**src/rtl/spwm_pkg.sv**
```systemverilog
// Shared types and defaults for the sine-PWM gate driver and its carrier counter.
package spwm_pkg;

    localparam int SPWM_WIDTH    = 6;
    localparam int SPWM_CNT_MAX  = 41;
    localparam int SPWM_DEADTIME = 3;
    localparam int SPWM_DT_WIDTH = 4;

    typedef enum logic [2:0] {
        ST_OFF,
        ST_DT_TO_LO,
        ST_LO,
        ST_DT_TO_HI,
        ST_HI
    } dt_state_e;

endpackage

```
**src/rtl/spwm_deadtime_fsm.sv**
```systemverilog
// Complementary gate sequencer: turns the raw PWM level into a hi/lo gate pair
// separated by DEADTIME cycles of both-off.
module spwm_deadtime_fsm
    import spwm_pkg::*;
#(
    parameter int DEADTIME = SPWM_DEADTIME,
    parameter int DT_WIDTH = SPWM_DT_WIDTH
) (
    input  logic clk,
    input  logic rst,
    input  logic raw_q,
    output logic out_hi,
    output logic out_lo
);

    localparam logic [DT_WIDTH-1:0] DT_LOAD = DT_WIDTH'(DEADTIME - 1);
    localparam logic [DT_WIDTH-1:0] DT_ONE  = DT_WIDTH'(1);

    dt_state_e           state_q, state_d;
    logic [DT_WIDTH-1:0] dt_cnt_q, dt_cnt_d;
    logic                out_hi_q, out_lo_q;

    always_ff @(posedge clk or negedge rst) begin
        if (!rst) begin
            state_q  <= ST_OFF;
            dt_cnt_q <= '0;
            out_hi_q <= 1'b0;
            out_lo_q <= 1'b0;
        end else begin
            state_q  <= state_d;
            dt_cnt_q <= dt_cnt_d;
            // Gates decode the next state so they switch on the same edge as the FSM.
            out_hi_q <= (state_d == ST_HI);
            out_lo_q <= (state_d == ST_LO);
        end
    end

    always_comb begin
        state_d  = state_q;
        dt_cnt_d = dt_cnt_q;
        case (state_q)
            ST_OFF: begin
                state_d  = raw_q ? ST_DT_TO_HI : ST_DT_TO_LO;
                dt_cnt_d = DT_LOAD;
            end
            ST_DT_TO_LO: begin
                if (dt_cnt_q != '0) begin
                    dt_cnt_d = dt_cnt_q - DT_ONE;
                end else begin
                    // Both gates are already off, so landing on the other side is safe.
                    state_d = raw_q ? ST_HI : ST_LO;
                end
            end
            ST_LO: begin
                if (raw_q) begin
                    state_d  = ST_DT_TO_HI;
                    dt_cnt_d = DT_LOAD;
                end
            end
            ST_DT_TO_HI: begin
                if (dt_cnt_q != '0) begin
                    dt_cnt_d = dt_cnt_q - DT_ONE;
                end else begin
                    state_d = raw_q ? ST_HI : ST_LO;
                end
            end
            ST_HI: begin
                if (!raw_q) begin
                    state_d  = ST_DT_TO_LO;
                    dt_cnt_d = DT_LOAD;
                end
            end
            default: begin
                state_d = ST_OFF;
            end
        endcase
    end

    assign out_hi = out_hi_q;
    assign out_lo = out_lo_q;

endmodule

```
**src/rtl/spwm_gate_driver.sv**
```systemverilog
// One inverter leg: double-buffered duty sample committed at the carrier valley,
// carrier compare, and dead-time gate generation.
module spwm_gate_driver
    import spwm_pkg::*;
#(
    parameter int WIDTH    = SPWM_WIDTH,
    parameter int CNT_MAX  = SPWM_CNT_MAX,
    parameter int DEADTIME = SPWM_DEADTIME,
    parameter int DT_WIDTH = SPWM_DT_WIDTH
) (
    input  logic             clk,
    input  logic             rst,
    input  logic             e,
    input  logic [WIDTH-1:0] cnt,
    input  logic             carry_up,
    input  logic             carry_down,
    input  logic             sample_valid,
    input  logic [WIDTH-1:0] sample,
    output logic             sample_ready,
    output logic             out_hi,
    output logic             out_lo,
    output logic             period_start,
    output logic             underrun
);

    localparam logic [WIDTH-1:0] DUTY_MAX = WIDTH'(CNT_MAX + 1);
    localparam logic [WIDTH-1:0] CNT_PEAK = WIDTH'(CNT_MAX);

    logic [WIDTH-1:0] shadow_q, shadow_d;
    logic [WIDTH-1:0] duty_q, duty_d;
    logic             shadow_full_q, shadow_full_d;
    logic             raw_q, raw_d;
    logic             period_start_q, underrun_q;
    logic             transfer;
    logic [WIDTH-1:0] sample_clamped;

    // Handshake: a sample moves into the shadow on any cycle with
    // sample_valid && sample_ready; the producer holds it otherwise.
    assign sample_ready   = !shadow_full_q;
    assign transfer       = sample_valid && sample_ready;
    assign sample_clamped = (sample > DUTY_MAX) ? DUTY_MAX : sample;
    assign raw_d          = (cnt < duty_q);

    always_comb begin
        shadow_d      = shadow_q;
        shadow_full_d = shadow_full_q;
        duty_d        = duty_q;
        if (carry_down && shadow_full_q) begin
            duty_d        = shadow_q;
            shadow_full_d = 1'b0;
        end
        // Only possible with the shadow empty; a valley-cycle transfer waits for the next valley.
        if (transfer) begin
            shadow_d      = sample_clamped;
            shadow_full_d = 1'b1;
        end
    end

    always_ff @(posedge clk or negedge rst) begin
        if (!rst) begin
            shadow_q       <= '0;
            shadow_full_q  <= 1'b0;
            duty_q         <= '0;
            raw_q          <= 1'b0;
            period_start_q <= 1'b0;
            underrun_q     <= 1'b0;
        end else begin
            shadow_q       <= shadow_d;
            shadow_full_q  <= shadow_full_d;
            duty_q         <= duty_d;
            raw_q          <= raw_d;
            period_start_q <= carry_down;
            underrun_q     <= carry_down && !shadow_full_q;
        end
    end

    spwm_deadtime_fsm #(
        .DEADTIME (DEADTIME),
        .DT_WIDTH (DT_WIDTH)
    ) u_deadtime (
        .clk    (clk),
        .rst    (rst),
        .raw_q  (raw_q),
        .out_hi (out_hi),
        .out_lo (out_lo)
    );

    assign period_start = period_start_q;
    assign underrun     = underrun_q;

    // The peak flag carries no function here; it only cross-checks the counter.
    a_carry_up_at_peak: assert property (@(posedge clk) disable iff (!rst)
        carry_up |-> (e && cnt == CNT_PEAK));
    a_carry_down_enabled: assert property (@(posedge clk) disable iff (!rst)
        carry_down |-> e);

endmodule
```
**config.mk**
```make
export PLATFORM = asap7
export DESIGN_NAME = spwm_gate_driver
export DESIGN_NICKNAME = d
export VERILOG_FILES = /design/src/rtl/spwm_pkg.sv /design/src/rtl/spwm_deadtime_fsm.sv /design/src/rtl/spwm_gate_driver.sv
export SDC_FILE = /design/constraint.sdc
export NUM_CORES = 1
export LEC_CHECK = 0
export BUFFER_PORTS_ARGS = -buffer_cell BUFx4_ASAP7_75t_R
export CORE_MARGIN = 2
export CORE_UTILIZATION = 25
export CORNER = WC
export CTS_CLUSTER_SIZE = 25
export DETAILED_ROUTE_END_ITERATION = 12
export PLACE_DENSITY = 0.51
export SETUP_SLACK_MARGIN = 15.0
export SLEW_MARGIN = 20
export SYNTH_ARGS = -nofsm -noshare
export SYNTH_HDL_FRONTEND = slang
export SYNTH_SLANG_ARGS = --single-unit
```
**constraint.sdc**
```tcl
# times in ps, capacitances in fF
create_clock -name clk -period 325 [get_ports clk]
set_input_delay 97.5 -clock clk [delete_from_list [all_inputs] [get_ports clk]]
set_output_delay 97.5 -clock clk [all_outputs]
set_load 10 [all_outputs]
```
==> metrics <==
Top Ports=23; critical path class=flip-flop to output port; CP arrival=249 ps; worst-margin pin slew=90.6 ps; #FFs+latches synth=24; Non-Filler Instances=229; pwr/cell area=11200 nW/um2; RSZ-0062 raised after global routing=yes; core area=66.5 um2; Max FO, Critical Path=2; Cell Area, Synth=17.1 um2; Avg Vias per Cell=5.26; reg2reg setup slack=4 ps; CTS tree=built; xor/xnor cell area share of the yosys netlist=0%; first-pass GRT wire length=532 um; Setup Viol. Count Final=5; Compound-Gate Fraction of Synth Area=20.1%; vias in the first global route=1161; Clk pin slew, worst setup/hold paths=65 ps; 1st-pass router iterations=4; Fillers=336; area leader, netlist=DFFASRHQNx1; syn_area_per_cell=0.154 um2; simple-gate area share of the yosys netlist=18.8%; Starting DRT DRC Count=54; DR WL/cell=1.38 um; ratio of cells with drive above 1 in the final layout=39.1%; fin crit share=107%; PortBufs=20; design area=23.3 um2; Starting Density=25.7%; Hold Violations, Final=0; CP Capture Type=output port; fin nets=188; worst setup margin=-21.6 ps; largest family of logic cells by synthesized area=compound AO/OA/AOI/OAI gates; CTS root buf=BUFx2; failing checks=setup timing; adder-cell share of the synthesized area=1.53%; DP Wirelength=254 um; DRC=0; total number of vias=1205; top-area cell type share of the netlist area=53.2%; H-tree lvl count=1; clk sink count=24; Overall Global Routing Usage=2.68%; Clock Path Buffers=2; gpl congestion=0.533; Seq/Total Area, Yosys=53.2%; outcome=finished, violations left; area grow syn2layout=36.1%; DP Area=22.4 um2; worst hold slack=21.5 ps; Routed WL=316 um; maximum vdd drop=2620 uV; leading post-synthesis cells by cell area=DFFASRHQNx1 53%, AO21x1 4.1%, INVx1 4.1%, NAND2x1 4.1%, AND2x2 3.6%; Inserted Diodes=0; Worst-Skew Late Latency=74 ps; Critical Path RT=228 ps; die area=151 um2; static leakage=214 nW; Yosys warnings=1; largest net degree at the start of global routing=25; Layout Skew=6.80 ps; Min-Delay Path Class=primary input to asynchronous set/reset pin; total gr overflow=0; Max Slew Vio Count=0; Cell variety after synth=28; critical path startpoint category=flip-flop; die height=12.3 um; Max Fclk=2890 MHz; slew margin rel.=71.7%; Die W=12.3 um; # rows=30; max_cap viols=0; Hold Buf Count CTS=0; Routed Antenna Nets=0; clock period minus worst slack=347 ps; Mapped Cells=111; CTS buffer count=3; dpl cells=221; final setup TNS=-49.3 ps
## kinds of logic after synthesis
| kind of cell | after synthesis |
|---|---|
| adder cells (fa/ha/maj) | 2 |
| AO/OA/AOI/OAI | 30 |
| buffers and inverters | 19 |
| other | 1 |
| AND/OR/NAND/NOR | 35 |
| flip-flops | 24 |
## registers in the layout (all words and copies together) (netlist names)
register	cells
shadow_full_q	1
duty_q	6
underrun	1
u_deadtime.out_lo	1
u_deadtime.dt_cnt_q	4
period_start	1
u_deadtime.out_hi	1
raw_q	1
u_deadtime.state_q	2
shadow_q	6
## placed cells by master, fill, tap and decap left out, types with 3 or more instances in the layout
cell type | synthesis | final
NAND2x1 | 8 | 6
BUFx6f | 2 | 5
AND2x2 | 7 | 7
BUFx2 | 0 | 14
INVx3 | 0 | 3
DFFASRHQNx1 | 24 | 24
AND3x1 | 7 | 7
INVx1 | 16 | 14
TIEHIx1 | 1 | 24
AOI21x1 | 4 | 4
AO21x1 | 8 | 8
OA21x2 | 6 | 6
NOR2x1 | 3 | 3
BUFx4 | 0 | 15
## final timing paths
kind,start,cells past startpoint,to
worst max-delay path,u_deadtime.out_hi$_DFF_PN0_,2,out_hi
worst min-delay path,rst,1,u_deadtime.out_hi$_DFF_PN0_
worst max register to register,u_deadtime.out_hi$_DFF_PN0_,5,u_deadtime.dt_cnt_q[1]$_DFFE_PN0P_
max in group asynchronous,rst,1,shadow_q[1]$_DFFE_PN0P_
worst min register to register,shadow_q[3]$_DFFE_PN0P_,1,shadow_q[3]$_DFFE_PN0P_
min in group clk,carry_down,1,period_start$_DFF_PN0_
## Yosys cell counts
master       instances
DFFASRHQNx1         24
INVx1               16
AO21x1               8
NAND2x1              8
AND2x2               7
AND3x1               7
OA21x2               6
AOI21x1              4
NOR2x1               3
AND4x1               2
AND4x2               2
AO22x1               2
AOI22x1              2
BUFx6f               2
MAJx2                2
OAI21x1              2
OR2x2                2
OR3x1                2
AO221x1              1
AO22x2               1
INVx2                1
OA211x2              1
OA222x2              1
OA22x2               1
OAI22x1              1
OR4x2                1
OR5x1                1
TIEHIx1              1
## critical path: stages, from the launching register on
cell and delay, ps:
DFFASRHQNx1 118, INVx3 20, BUFx6f 36
## cell type report
| cell class | instances | area [um2] | share of cell area (%) |
|---|---|---|---|
| clock buffers | 3 | 0.219 | 0.940 |
| inverters | 17 | 0.816 | 3.51 |
| clock inverters | 1 | 0.0729 | 0.313 |
| multi-input cells | 67 | 7.03 | 30.2 |
| repair buffers | 33 | 3.24 | 13.9 |
| tie cells | 24 | 1.05 | 4.51 |
| well taps | 60 | 1.75 | 7.52 |
| flip-flops and latches | 24 | 9.10 | 39.1 |
## metrics by stage
stage	setup WS, ps	utilization [%]	total power [W]
after global routing	-34.5	35.0	0.000270
after CTS	-24.1	34.8	0.000259
after detailed placement	16.5	33.7	0.000224
after global placement	16.5	33.7	0.000222
after floorplan	-43.6	-	0.000208
final	-21.6	35.0	0.000260
## routing by layer
layer | GRT usage, % | up-vias | wire length [um]
M7 | 0 | - | 0
M5 | 1.00 | 0 | 19
M6 | 0 | 0 | 0
M2 | 5.03 | 669 | 111
M1 | - | 471 | -
M3 | 5.37 | 49 | 157
M4 | 1.72 | 16 | 28
## power breakdown
part / switching, W / leakage [nW] / internal, W / total, W
combinational: 0.0000650 / 151 / 0.0000645 / 0.000130
clock: 0.0000214 / 3.89 / 0.00000863 / 0.0000300
sequential: 0.0000126 / 58.8 / 0.0000875 / 0.000100
total: 0.0000990 / 214 / 0.000161 / 0.000260
## timing repair
action                     in CTS  in global routing
setup buffers                   3                  2
pin swaps                       1                  3
gates resized for setup        10                  2
setup endpoints to repair       5                 10
Power figures use the tool's default switching activity.
